File: src/rtl/riscv_pkg.sv
// riscv_pkg: shared opcode constants, fetch FSM state type and helpers.
package riscv_pkg;
  localparam int INSTR_W = 32;
  localparam logic [6:0] OP_ADDI   = 7'b0010011;
  localparam logic [6:0] OP_BRANCH = 7'b1100011;
  localparam logic [6:0] OP_JALR   = 7'b1100111;
  localparam logic [6:0] OP_LUI    = 7'b0110111;
  typedef enum logic [2:0] {S_ISSUE, S_WAIT, S_HOLD, S_DROP, S_FAULT} fetch_state_t;
  function automatic logic is_waiting(fetch_state_t s);
    return s inside {S_WAIT, S_DROP};
  endfunction
endpackage

File: src/rtl/fetch_timeout_ctr.sv
// fetch_timeout_ctr: counts cycles spent waiting for mem_ack and flags expiry at WAIT_MAX.
module fetch_timeout_ctr #(
  parameter int WAIT_MAX = 16
) (
  input  logic clk,
  input  logic reset_n,
  input  logic clear_i,
  input  logic enable_i,
  output logic expired_o
);
  localparam int CW = $clog2(WAIT_MAX + 1);
  logic [CW-1:0] cnt_q, cnt_d;
  logic          sat;
  // Saturates so repeated redirects inside S_DROP cannot wrap the count.
  assign sat       = cnt_q >= CW'(WAIT_MAX - 1);
  assign expired_o = enable_i && sat;
  always_comb cnt_d = clear_i ? '0 : (enable_i && !sat) ? cnt_q + 1'b1 : cnt_q;
  always_ff @(posedge clk or negedge reset_n)
    if (!reset_n) cnt_q <= '0;
    else          cnt_q <= cnt_d;
endmodule

File: src/rtl/instr_fetch_unit.sv
// instr_fetch_unit: PC owner, req/ack instruction fetch into IR, redirect handling and sticky fault.
module instr_fetch_unit
  import riscv_pkg::*;
#(
  parameter int              XLEN     = 64,
  parameter logic [XLEN-1:0] RESET_PC = '0,
  parameter int              WAIT_MAX = 16
) (
  input  logic               clk,
  input  logic               reset_n,
  output logic               mem_req,
  output logic [XLEN-1:0]    mem_addr,
  input  logic               mem_ack,
  input  logic [INSTR_W-1:0] mem_rdata,
  input  logic               redirect,
  input  logic [XLEN-1:0]    redirect_pc,
  output logic               ir_valid,
  input  logic               ir_ready,
  output logic [INSTR_W-1:0] ir_instr,
  output logic [6:0]         ir_opcode,
  output logic [4:0]         ir_rd,
  output logic [4:0]         ir_rs1,
  output logic [4:0]         ir_rs2,
  output logic [XLEN-1:0]    ir_pc,
  output logic               fault
);
  fetch_state_t       state_q, state_d;
  logic [XLEN-1:0]    pc_q, pc_d, ir_pc_q, ir_pc_d;
  logic [INSTR_W-1:0] ir_q, ir_d;
  logic               live_q, issued, redir_bad, accept, expired, tmo_clear, tmo_en;
  // live_q keeps mem_req low while reset is held even though the state is S_ISSUE.
  assign issued    = state_q == S_ISSUE && live_q;
  assign redir_bad = redirect && |redirect_pc[1:0];
  assign accept    = state_q == S_WAIT && mem_ack && !redirect;
  assign tmo_en    = is_waiting(state_q) && !mem_ack;
  assign tmo_clear = is_waiting(state_d) && state_d != state_q;
  fetch_timeout_ctr #(.WAIT_MAX(WAIT_MAX)) u_tmo (
    .clk      (clk),
    .reset_n  (reset_n),
    .clear_i  (tmo_clear),
    .enable_i (tmo_en),
    .expired_o(expired)
  );
  always_ff @(posedge clk or negedge reset_n)
    if (!reset_n) begin
      state_q <= S_ISSUE;
      pc_q    <= RESET_PC;
      ir_q    <= '0;
      ir_pc_q <= '0;
      live_q  <= 1'b0;
    end else begin
      state_q <= state_d;
      pc_q    <= pc_d;
      ir_q    <= ir_d;
      ir_pc_q <= ir_pc_d;
      live_q  <= 1'b1;
    end
  // A redirect goes to S_DROP only while a request is still outstanding after this cycle.
  always_comb begin
    state_d = state_q;
    if (state_q != S_FAULT) begin
      if (redir_bad)     state_d = S_FAULT;
      else if (redirect) state_d = (issued || (is_waiting(state_q) && !mem_ack)) ? S_DROP : S_ISSUE;
      else if (expired)  state_d = S_FAULT;
      else
        case (state_q)
          S_ISSUE: state_d = live_q   ? S_WAIT  : S_ISSUE;
          S_WAIT:  state_d = mem_ack  ? S_HOLD  : S_WAIT;
          S_HOLD:  state_d = ir_ready ? S_ISSUE : S_HOLD;
          S_DROP:  state_d = mem_ack  ? S_ISSUE : S_DROP;
          default: state_d = state_q;
        endcase
    end
  end
  always_comb begin
    pc_d    = state_q == S_FAULT ? pc_q
            : (redirect && !redir_bad) ? redirect_pc
            : accept ? pc_q + XLEN'(4) : pc_q;
    ir_d    = accept ? mem_rdata : ir_q;
    ir_pc_d = accept ? pc_q : ir_pc_q;
  end
  always_comb begin
    mem_req   = issued;
    mem_addr  = pc_q;
    ir_valid  = state_q == S_HOLD;
    fault     = state_q == S_FAULT;
    ir_instr  = ir_q;
    ir_opcode = ir_q[6:0];
    ir_rd     = ir_q[11:7];
    ir_rs1    = ir_q[19:15];
    ir_rs2    = ir_q[24:20];
    ir_pc     = ir_pc_q;
  end
endmodule

File: config.mk
export PLATFORM = asap7
export DESIGN_NAME = instr_fetch_unit
export DESIGN_NICKNAME = d
export VERILOG_FILES = /design/src/rtl/riscv_pkg.sv /design/src/rtl/fetch_timeout_ctr.sv /design/src/rtl/instr_fetch_unit.sv
export SDC_FILE = /design/constraint.sdc
export NUM_CORES = 1
export LEC_CHECK = 0
export BUFFER_PORTS_ARGS = -buffer_cell BUFx2_ASAP7_75t_R
export CORE_ASPECT_RATIO = 0.9
export CORE_MARGIN = 1
export CORE_UTILIZATION = 45
export CORNER = TC
export DETAILED_ROUTE_END_ITERATION = 8
export GPL_TIMING_DRIVEN = 0
export HOLD_SLACK_MARGIN = 15.0
export PLACE_DENSITY = 0.79
export SLEW_MARGIN = 40
export SYNTH_ARGS = -nofsm -noshare
export SYNTH_HDL_FRONTEND = slang
export SYNTH_SLANG_ARGS = --single-unit
File: constraint.sdc
# times in ps, capacitances in fF
create_clock -name clk -period 1100 [get_ports clk]
set_input_delay 220 -clock clk [delete_from_list [all_inputs] [get_ports clk]]
set_output_delay 220 -clock clk [all_outputs]
set_load 2 [all_outputs]
# == After elaboration in Yosys (flattened, before gate mapping) ==
# Cells that the tools add are included.
# word_totals
wordCells,53
inputBits,101
out_inout_bits,185
ff_bits,169
# op_classes
magnitude_cmp,1
n_eq_ne,8
n_reduce_logical,21
mux,14
n_addsub,2
bitwise,1
# ops
cell,n
64-bit 2-to-1 mux,2
"64-bit by 3-bit adder with 64-bit output, second input constant",1
3-bit 2-to-1 mux,4
3-bit one-hot mux with 4 select lines,1
5-bit 2-to-1 mux,2
"3-bit by 2-bit equality test with 1-bit output, second input constant",3
1-bit logical AND,9
2-bit 2-to-1 mux,4
2-bit nonzero test,4
"3-bit by 1-bit equality test with 1-bit output, second input constant",2
"5-bit by 1-bit adder with 5-bit output, second input constant",1
"5-bit by 4-bit >= comparator with 1-bit output, second input constant",1
1-bit logical NOT,4
"3-bit equality test, second input constant",1
3-bit logical NOT,1
3-bit inequality test,1
"3-bit inequality test, second input constant",1
2-bit AND reduction,1
2-bit OR reduction,1
1-bit logical OR,1
1-bit 2-to-1 mux,1
1-bit NOT,1

# == Depth between registers and ports, before layout ==
# Gate-level depths: netlist of the first run.
# depth
ltp_word,12
depth_mapped,9
ltp_nobuf,6

# == By module ==
# A second synthesis of the first run with hierarchy kept.
# unflattened
cells_unflattened,1022
area_unflattened_um2,135.813
# modules_own_cells
mod,seq_area_each_um2,instances,cells_per_inst,area_each_um2
instr_fetch_unit,60.653,1,996,131.964
fetch_timeout_ctr,1.895,1,26,3.849

# == Worst setup path after synthesis of the first run ==
# No wires, ideal clock.
# synth_timing
path_type,input port to flip-flop
from,input mem_ack
to,register pc_q[41] (netlist: mem_addr[41])
arrival_time_ps,445.3
stages,8
required_ps,1081.1
path_buffers,3
setup_ps,18.9
slack_ps,635.8
cell_sequence,INVx1 > OR5x1 > AO21x1 > BUFx2 > BUFx2 > BUFx2 > AOI21x1 > OA22x2
# synth_via
elab_chain_len,4
# synth_lines
item,line_no,source
from (decl),instr_fetch_unit.sv:13,"input logic mem_ack,"
1-bit logical AND (2 in a row),instr_fetch_unit.sv:34,assign accept = state_q == S_WAIT && mem_ack && !redirect;
2-bit nonzero test (no source line),--,
2-bit AND reduction (no source line),--,
to (signal assigned),instr_fetch_unit.sv:53,pc_q <= pc_d;
to (decl),instr_fetch_unit.sv:28,"logic [XLEN-1:0] pc_q, pc_d, ir_pc_q, ir_pc_d;"
# No other way between the ends.
# A chain may end at the register's enable or synchronous reset.

# == Worst setup path after layout of the first run ==
# layout_timing
from,register state_q[2]
to,output fault
# layout_via
elab_chain_len,1
# layout_lines
item,line_no,source
from (decl),instr_fetch_unit.sv:27,"fetch_state_t state_q, state_d;"
from (signal assigned),instr_fetch_unit.sv:52,state_q <= state_d;
3-bit equality test,instr_fetch_unit.sv:86,fault = state_q == S_FAULT;
to (decl),instr_fetch_unit.sv:25,output logic fault
# No other way between the ends.

==> results.json, run 1 <==
{
  "combPwrFrac_pct": 18.8,
  "crit_required_ps": 880,
  "ys_warn_count": 1,
  "grt_util_all_layers_pct": 12.81,
  "sw_frac_of_total_pct": 33.40,
  "ys_seq_area_share_pct": 45.78,
  "tightestPinTransition_ps": 101.9,
  "die_height_microns": 18.53,
  "htreeDepth": 4,
  "port_buffers": 281,
  "min_period_over_period_pct": 51.82,
  "dieArea_sq_um": 377.4,
  "root_buffer": "BUFx4",
  "ant_nets": 0,
  "drc_errors": 0,
  "cts_tree": "built",
  "ioPinCount": 286,
  "grt_pass1_wl_mm": 5.973,
  "cp-start-kind": "register",
  "first_pass_iters": 6,
  "regArea_sq_um": 62.55,
  "crit_type": "register to output pin",
  "powerDensity_mw_per_mm2": 2051,
  "placed_area_sq_um": 168.9,
  "diodes": 0,
  "cts_buffers": 17,
  "yosysMostFrequentCell": "INVx1",
  "start_util_pct": 46.07,
  "rsz0062_at_grt": "no",
  "ys_top_cells_by_area": "DFFASRHQNx1, OA21x2, INVx1",
  "nFillCells": 1668,
  "die_x_microns": 20.37,
  "syn_avg_cell_area_sq_um": 0.1328,
  "synth_top_area_share_pct": 45.78,
  "yosysUniqueCellTypes": 35,
  "cp.arrival_ps": 350,
  "final_net_count": 1600,
  "leakage_nw": 147.4,
  "clkLatencyLatePin_ps": 87,
  "syn_to_final_growth_pct": 27.42,
  "hold_path.class": "register to register",
  "multi_input_area_sq_um": 58.89,
  "final-setup-viol-count": 0,
  "rows": 60,
  "cts_sinks": 165,
  "grt_pass1_vias": 10640,
  "maxUsedRoutingLayer": "M5",
  "layout-drive-gt1-share_pct": 40.24,
  "fin_worst_skew_ps": 6.591,
  "clk_path_buf_depth": 2,
  "clk_pin_slew_ps": 18,
  "syn-cell-area_sq_um": 136.6,
  "clockPowerShare_pct": 42.9,
  "cts.repair.resized": 0,
  "seqPwrFrac_pct": 38.3,
  "routedWlPerCell_microns": 2.486,
  "synthTopCellsByCount": "INVx1, DFFASRHQNx1, OA21x2",
  "wl_m4_microns": 668,
  "cap_violations": 0,
  "gp_congestion": 0.5948,
  "dp.final_hpwl_mm": 3.077,
  "slew_headroom_pct": 68.17,
  "post-route-min-period_ps": 570.0,
  "p_sw_mw": 0.1192,
  "final_max_slew_viol_count": 0,
  "via_count": 11950,
  "drt_iter0_drc": 329,
  "ys.flop_type": "DFFASRHQNx1",
  "async_reset_ff_share_pct": 100.0,
  "synth_largest_area_cell": "DFFASRHQNx1",
  "via_per_inst": 7.324,
  "core_area_sq_um": 296.6,
  "ys_seq_elements": 165,
  "postRouteWirelength_mm": 4.055,
  "syn_inst": 1029,
  "max_freq_ghz": 1.754,
  "status": "finished clean",
  "wl_m3_mm": 1.834,
  "cp_max_fo": 10,
  "grt_max_degree": 64,
  "ir_drop_v": 0.001070,
  "finalSetupTns_ps": 0,
  "m2_length_mm": 1.303,
  "holdBufCountCts": 0,
  "endpoint_kind": "output pin",
  "p_int_mw": 0.2376,
  "cts_setup_buffers": 0,
  "design_area_sq_um": 174.1,
  "grt_overflow": 0,
  "finalHoldViolCount": 0
}
kinds of logic after synthesis:
group / Yosys count / synth area share [%]
compound gates: 296 / 23.30
xor+xnor: 1 / 0.1174
buf+inv: 272 / 11.05
flops: 165 / 45.78
other cells: 2 / 0.06403
simple gates: 293 / 19.69
worst paths after layout:
check | from | to | slack, ps | cells past startpoint
max reg2reg | mem_addr[6] | mem_addr[53] | 694 | 8
min reg2reg | ir_instr[12] | ir_instr[12] | 70 | 2
min in group asynchronous | reset_n | ir_pc[17] | 133 | 1
max in group asynchronous | reset_n | ir_instr[14] | 854 | 2
max | state_q[2] | fault | 530 | 6
min | ir_instr[12] | ir_instr[12] | 70 | 2
cell type report:
| type | count | area share, % |
|---|---|---|
| flip-flops and latches | 165 | 35.93 |
| multi-input cells | 590 | 33.83 |
| repair buffers | 283 | 12.33 |
| plain buffers | 101 | 4.372 |
| inverters | 171 | 4.297 |
| tie cells | 170 | 4.272 |
| clock buffers | 22 | 2.370 |
| well taps | 120 | 2.010 |
| clock inverters | 9 | 0.5863 |
layout by cell type, fill, tap and decap left out, types with 8 or more instances in the layout:
| cell type | Yosys | final |
|---|---|---|
| TIEHIx1 | 1 | 166 |
| BUFx2 | 94 | 376 |
| OR5x1 | 15 | 15 |
| OA211x2 | 13 | 13 |
| OAI21x1 | 27 | 27 |
| AO21x1 | 83 | 83 |
| AOI21x1 | 12 | 12 |
| OR4x1 | 39 | 39 |
| OR3x1 | 62 | 62 |
| AND3x1 | 17 | 17 |
| AND2x2 | 40 | 40 |
| BUFx10 | 0 | 19 |
| INVx1 | 171 | 171 |
| OR2x2 | 25 | 25 |
| NOR2x1 | 17 | 17 |
| AO22x1 | 10 | 10 |
| OA21x2 | 107 | 107 |
| AO32x1 | 8 | 8 |
| DFFASRHQNx1 | 165 | 165 |
| NAND2x1 | 70 | 70 |
| OAI22x1 | 10 | 10 |
| AOI22x1 | 13 | 13 |
registers in the layout, indices dropped and copies added, names as in the netlist:
signal,count
u_tmo.cnt_q,5
mem_addr,62
state_q,3
ir_instr,32
ir_pc,62
live_q,1
worst max-delay path: stages (launching register included):
cell and delay [ps]:
DFFASRHQNx1 56, BUFx2 32, INVx1 23, AND3x1 31
BUFx2 37, BUFx2 47, BUFx2 32
power groups by stage:
stage               Sequential, mW  Clock (mW)  Combinational (mW)
floorplan                    0.138           0              0.0394
global placement             0.140           0              0.0650
detailed placement           0.140           0              0.0667
CTS                          0.137       0.153              0.0669
global route                 0.137       0.159              0.0703
finish                       0.137       0.153              0.0671
metal layers:
metal | up-vias | GRT usage, %
M4 | 245 | 5.397
M1 | 4187 | -
M6 | 0 | 0
M2 | 6357 | 29.37
M5 | 0 | 4.705
M3 | 1156 | 24.07
M7 | - | 0
per-stage QoR:
step	util (%)	std cells	setup WS, ps	power, mW	hold slack (ps)
final	58.70	1631	530.0	0.3570	69.57
after detailed placement	56.96	1600	568.0	0.2063	69.89
after global placement	56.63	1598	569.4	0.2047	69.87
after CTS	58.70	1631	536.7	0.3565	69.66
after floorplan	-	1197	635.8	0.1772	65.99
after global routing	58.70	1631	521.4	0.3662	70.58
Power figures use the tool's default switching activity.
==> inputs of run 2 (changes only) <==
--- a/config.mk
+++ b/config.mk
@@ -5,6 +5,7 @@
 export SDC_FILE = /design/constraint.sdc
 export NUM_CORES = 1
 export LEC_CHECK = 0
+export ABC_AREA = 1
 export BUFFER_PORTS_ARGS = -buffer_cell BUFx2_ASAP7_75t_R
 export CORE_ASPECT_RATIO = 0.9
 export CORE_MARGIN = 1
@@ -13,7 +14,7 @@
 export DETAILED_ROUTE_END_ITERATION = 8
 export GPL_TIMING_DRIVEN = 0
 export HOLD_SLACK_MARGIN = 15.0
-export PLACE_DENSITY = 0.79
+export PLACE_DENSITY = 0.8
 export SLEW_MARGIN = 40
 export SYNTH_ARGS = -nofsm -noshare
 export SYNTH_HDL_FRONTEND = slang
==> constraint.sdc (replaced) <==
# times in ps, capacitances in fF
create_clock -name clk -period 500 [get_ports clk]
set_input_delay 100 -clock clk [delete_from_list [all_inputs] [get_ports clk]]
set_output_delay 100 -clock clk [all_outputs]
set_load 2 [all_outputs]
==> results.json, run 2 <==
{
  "synth_top_area_share_pct": 40.26,
  "path_buf_inv": 3,
  "grt_overflow": 0,
  "ys_seq_area_share_pct": 40.26,
  "cts_setup_buffers": 0,
  "syn_inst": 1220,
  "crit_type": "register to output pin",
  "core_area_sq_um": 337.8,
  "ys.flop_type": "DFFASRHQNx1",
  "reg2reg_from": "mem_addr[14]",
  "crit_chain": "INVx1 -> OR3x1 -> INVx1 -> BUFx2",
  "routedWlPerCell_microns": 2.288,
  "ant_nets": 0,
  "diodes": 0,
  "crit_family": "flip-flops",
  "cts_buffers": 17,
  "cts_tree": "built",
  "grt_max_degree": 61,
  "layout_common_cells": "BUFx2, INVx1, NOR2x1",
  "drt_iter0_drc": 207,
  "ys_seq_elements": 165,
  "cp-start-kind": "register",
  "start_util_pct": 45.99,
  "first_pass_iters": 3,
  "nFillCells": 1869,
  "syn_avg_cell_area_sq_um": 0.1273,
  "final_max_slew_viol_count": 0,
  "postRouteWirelength_mm": 4.185,
  "cp_slowest_cell": "DFFASRHQNx1",
  "grt_util_all_layers_pct": 11.94,
  "tightestPinTransition_ps": 134.0,
  "placed_area_sq_um": 187.9,
  "async_reset_ff_share_pct": 100.0,
  "wl_m3_mm": 1.967,
  "final_common_cell": "BUFx2",
  "status": "finished clean",
  "layout-drive-gt1-share_pct": 32.45,
  "cts.repair.resized": 0,
  "syn_to_final_growth_pct": 24.23,
  "reg2reg_depth": 9,
  "reg2reg_slack_ps": 169,
  "dieArea_sq_um": 423.7,
  "worst_path_most_repeated_cell": "INVx1",
  "final_net_count": 1792,
  "port_buffers": 281,
  "drc_errors": 0,
  "m2_length_mm": 1.423,
  "max_freq_ghz": 2.691,
  "syn-cell-area_sq_um": 155.4,
  "yosysMostFrequentCell": "INVx1",
  "grt_pass1_vias": 11380,
  "cap_violations": 0,
  "ir_drop_v": 0.002255,
  "clkLatencyLatePin_ps": 89,
  "die_height_microns": 19.63,
  "root_buffer": "BUFx4",
  "grt_pass1_wl_mm": 6.199,
  "synthTopCellsByCount": "INVx1, NOR2x1, NAND2x1",
  "finalHoldViolCount": 0,
  "cp_max_fo": 5,
  "slew_headroom_pct": 58.11,
  "min_period_over_period_pct": 74.33,
  "gp_congestion": 0.6161,
  "dp.final_hpwl_mm": 3.381,
  "leakage_nw": 173.9,
  "ys_top_cells_by_area": "DFFASRHQNx1, NOR2x1, NAND2x1",
  "htreeDepth": 4,
  "design_area_sq_um": 193.0,
  "critical-path-max-stage-delay_ps": 81,
  "cts_sinks": 165,
  "path_depth": 4,
  "finalSetupTns_ps": 0,
  "fin_worst_skew_ps": 6.897,
  "crit_required_ps": 400,
  "hold_path.class": "input port to register",
  "powerDensity_mw_per_mm2": 3266,
  "ioPinCount": 286,
  "rr_endpoint": "mem_addr[52]",
  "clk_pin_slew_ps": 20,
  "rsz0062_at_grt": "no",
  "cp.arrival_ps": 272,
  "wl_m4_microns": 600,
  "endpoint": "fault",
  "critPathLaunch": "state_q[1]",
  "via_per_inst": 6.734,
  "die_x_microns": 21.59,
  "holdBufCountCts": 0,
  "via_count": 12320,
  "ys_warn_count": 1,
  "clk_path_buf_depth": 2,
  "endpoint_kind": "output pin",
  "final-setup-viol-count": 0,
  "rows": 64,
  "post-route-min-period_ps": 371.6,
  "synth_largest_area_cell": "DFFASRHQNx1",
  "yosysUniqueCellTypes": 38
}
-- run 2: cell count changes in the layout (fill, tap and decap cells not counted), sizes merged, moves of 31 or more --
cell | previous run | this run
AOI21 | 12 | 43
NAND2 | 70 | 180
NOR2 | 17 | 195
OA21 | 107 | 56
OAI21 | 27 | 85
OR3 | 62 | 4
OR4 | 39 | 3
-- run 2: worst min-delay path, stage by stage --
cell,delay (ps)
BUFx2,16
OAI21x1,12
OAI22x1,8
-- run 2: cell type report --
class | instances | area, sq um | area share (%)
tie cells | 170 | 7.436 | 3.853
well taps | 128 | 3.732 | 1.934
multi-input cells | 764 | 75.93 | 39.34
flip-flops and latches | 165 | 62.55 | 32.41
plain buffers | 89 | 7.975 | 4.132
inverters | 200 | 8.821 | 4.570
repair buffers | 284 | 21.53 | 11.16
clock buffers | 20 | 3.951 | 2.047
clock inverters | 9 | 1.079 | 0.5590
-- run 2: power breakdown --
| group | leakage, nW | switching [mW] | total [mW] | internal (mW) |
|---|---|---|---|---|
| combinational | 140 | 0.0332 | 0.0508 | 0.0175 |
| clock | 6.93 | 0.155 | 0.328 | 0.173 |
| sequential | 26.8 | 0.0000330 | 0.251 | 0.251 |
-- run 2: cells by family (layout without fill, tap and decap cells) --
logic type,count (synthesis),count (layout),share of synthesized area (%)
DFF,165,165,40.26
xor gates and xnor gates,5,5,0.5161
and+or+nand+nor,447,447,26.81
other,2,170,0.05631
buffers and inverters,289,602,10.81
AOI/OAI and AO/OA,312,312,21.55
-- run 2: worst min-delay path by stage --
stage,start,endpoint,slack [ps],cells after the start
after floorplan,u_tmo.cnt_q[4],u_tmo.cnt_q[4],54,1
after global placement,u_tmo.cnt_q[4],u_tmo.cnt_q[4],56,1
after detailed placement,u_tmo.cnt_q[4],u_tmo.cnt_q[4],56,1
after CTS,reset_n,ir_pc[54],17,1
after global routing,redirect_pc[23],mem_addr[23],28,3
final,redirect_pc[23],mem_addr[23],32,3
-- run 2: metrics by stage --
step	util (%)	power (mW)	setup slack, ps	std cells	hold slack [ps]
after floorplan	-	0.2801	199.4	1388	53.56
after global placement	55.34	0.3061	91.90	1797	55.67
after detailed placement	55.63	0.3080	146.5	1799	56.07
after CTS	57.12	0.6327	123.8	1828	16.84
after global routing	57.14	0.6481	115.7	1829	27.60
final	57.14	0.6304	128.4	1829	31.95
-- run 2: per-layer routing --
| metal | share of wire, % | track usage, % |
|---|---|---|
| M2 | 34 | 26.65 |
| M3 | 47 | 23.71 |
| M4 | 14 | 4.780 |
| M5 | 4.6 | 3.440 |
| M6 | 0 | 0 |
| M7 | 0 | 0 |
==> inputs of run 3 (changes only) <==
==> constraint.sdc (replaced) <==
# times in ps, capacitances in fF
create_clock -name clk -period 340 [get_ports clk]
set_input_delay 68 -clock clk [delete_from_list [all_inputs] [get_ports clk]]
set_output_delay 68 -clock clk [all_outputs]
set_load 2 [all_outputs]
==> results.json, run 3 (same netlist as run 2, synthesis figures left out) <==
{
  "hold_ws_ps": 19.88,
  "layout_common_cells": "BUFx2, INVx1, NOR2x1",
  "crit_required_ps": 405,
  "ioPinCount": 286,
  "crit_type": "register to register",
  "cp-start-kind": "register",
  "drc_errors": 0,
  "dp_cells": 1799,
  "gp_congestion": 0.6161,
  "worst_path_most_repeated_cell": "NOR2x1",
  "final_common_cell": "BUFx2",
  "min_path_cells": 4,
  "cts_sinks": 165,
  "top_usage_layer": "M2",
  "drt_iter0_drc": 252,
  "clk_path_buf_depth": 2,
  "placed_area_sq_um": 187.9,
  "cp_slowest_cell": "DFFASRHQNx1",
  "fin_worst_skew_ps": 6.705,
  "dieArea_sq_um": 423.7,
  "clkLatencyLatePin_ps": 88,
  "ant_nets": 0,
  "powerDensity_mw_per_mm2": 4725,
  "cp_max_fo": 5,
  "grt_pass1_wl_mm": 6.321,
  "leakage_nw": 180.9,
  "status": "finished clean",
  "grt_max_degree": 61,
  "clk_pin_slew_ps": 20,
  "htreeDepth": 4,
  "rr_endpoint": "mem_addr[52]",
  "crit_family": "simple AND/OR/NAND/NOR gates",
  "endpoint_kind": "register",
  "postRouteWirelength_mm": 4.288,
  "die_height_microns": 19.63,
  "post-route-min-period_ps": 324.6,
  "core_area_sq_um": 337.8,
  "use_m3_pct": 24.34,
  "final_net_count": 1882,
  "hold_path.class": "input port to register",
  "reg2reg_depth": 9,
  "design_area_sq_um": 199.7,
  "hold_end": "mem_addr[23]",
  "path_buf_inv": 1,
  "grtUsagem2_pct": 27.22,
  "dp.final_hpwl_mm": 3.381,
  "layout-drive-gt1-share_pct": 35.85,
  "grtUsagem4_pct": 4.464,
  "final-setup-viol-count": 0,
  "start_util_pct": 45.99,
  "die_x_microns": 21.59,
  "final_max_slew_viol_count": 0,
  "cts_tree": "built",
  "reg2reg_slack_ps": 15,
  "ir_drop_v": 0.003303,
  "rsz0062_at_grt": "no",
  "cts_buffers": 17,
  "max_freq_ghz": 3.080,
  "first_pass_iters": 4,
  "grt_overflow": 0,
  "syn_to_final_growth_pct": 28.54,
  "post-route-util_pct": 59.12,
  "finalHoldViolCount": 0,
  "hold_start": "redirect_pc[23]",
  "nFillCells": 1840,
  "via_count": 12690,
  "root_buffer": "BUFx4",
  "grt_pass1_vias": 11750,
  "diodes": 0,
  "cap_violations": 0,
  "cts.repair.resized": 0,
  "critical-path-max-stage-delay_ps": 83,
  "slew_headroom_pct": 45.63,
  "cp.arrival_ps": 390,
  "crit_chain": "NOR2x1 -> NAND2x1 -> NOR2x1 -> NAND3x1 -> INVx1 -> NAND2x1 -> AND2x2 -> NOR2x1 -> OAI21x1",
  "port_buffers": 281,
  "routedWlPerCell_microns": 2.234,
  "min_period_over_period_pct": 95.48,
  "reg2reg_from": "mem_addr[15]",
  "via_per_inst": 6.612,
  "grt_util_all_layers_pct": 12.15,
  "rows": 64,
  "fin_cells": 1919,
  "tightestPinTransition_ps": 174.0
}
==> run 3: cell types whose count changed in the layout (fill, tap and decap cells not counted), sizes merged <==
cell,change
BUF,+90
==> run 3: report_power, final <==
part	total (mW)	leakage (nW)	switching (mW)	internal, mW
Sequential	0.370	26.8	0.0000474	0.370
Combinational	0.0920	147	0.0535	0.0383
Clock	0.482	6.93	0.227	0.255
Total	0.944	181	0.281	0.662
==> run 3: final cells by class <==
| type | instances | area [sq um] | area share, % |
|---|---|---|---|
| Inverter | 200 | 8.821 | 4.417 |
| Timing Repair Buffer | 374 | 28.23 | 14.13 |
| Buffer | 89 | 7.975 | 3.994 |
| Clock buffer | 20 | 3.951 | 1.979 |
| Sequential cell | 165 | 62.55 | 31.32 |
| Multi-Input combinational cell | 764 | 75.93 | 38.02 |
| Clock inverter | 9 | 1.079 | 0.5403 |
| Tap cell | 128 | 3.732 | 1.869 |
| Tie cell | 170 | 7.436 | 3.723 |
==> run 3: worst max-delay path by stage <==
| stage | from | endpoint | slack (ps) | cells after the start |
|---|---|---|---|---|
| after floorplan | state_q[1] | mem_addr[32] | 50 | 9 |
| final | mem_addr[15] | mem_addr[52] | 15 | 9 |
| after global routing | mem_addr[15] | mem_addr[52] | 4 | 9 |
| after global placement | reset_n | ir_instr[14] | -36 | 1 |
| after detailed placement | mem_addr[14] | mem_addr[52] | 15 | 9 |
| after CTS | mem_addr[14] | mem_addr[52] | 13 | 9 |
==> run 3: metal layers <==
layer	part of all wire [%]	vias up	wire (microns)
M7	0	-	0
M6	0	2	0
M5	4.5	4	193
M4	14	194	599
M3	48	977	2042
M2	34	6804	1452
M1	-	4707	-
==> run 3: tightest hold or removal path: cells and delay by family <==
family          cells  cell delay (ps)
compound gates      2               20
buf+inv             2               35
==> run 3: repair_timing <==
action | 4_1_cts | 5_1_grt
cloned | 0 | 0
setup buffers | 3 | 1
hold buffers | 64 | 23
hold endpoints to repair | 113 | 24
setup endpoints to repair | 1 | 1
==> run 3: per-stage QoR <==
step | worst slack, ps | total power, mW | TNS, ps
final | 15.36 | 0.9436 | 0
after global routing | 4.047 | 0.9704 | 0
after CTS | 13.24 | 0.9434 | 0
after detailed placement | 14.74 | 0.4528 | 0
after global placement | -36.10 | 0.4501 | -3837
after floorplan | 49.65 | 0.4119 | 0
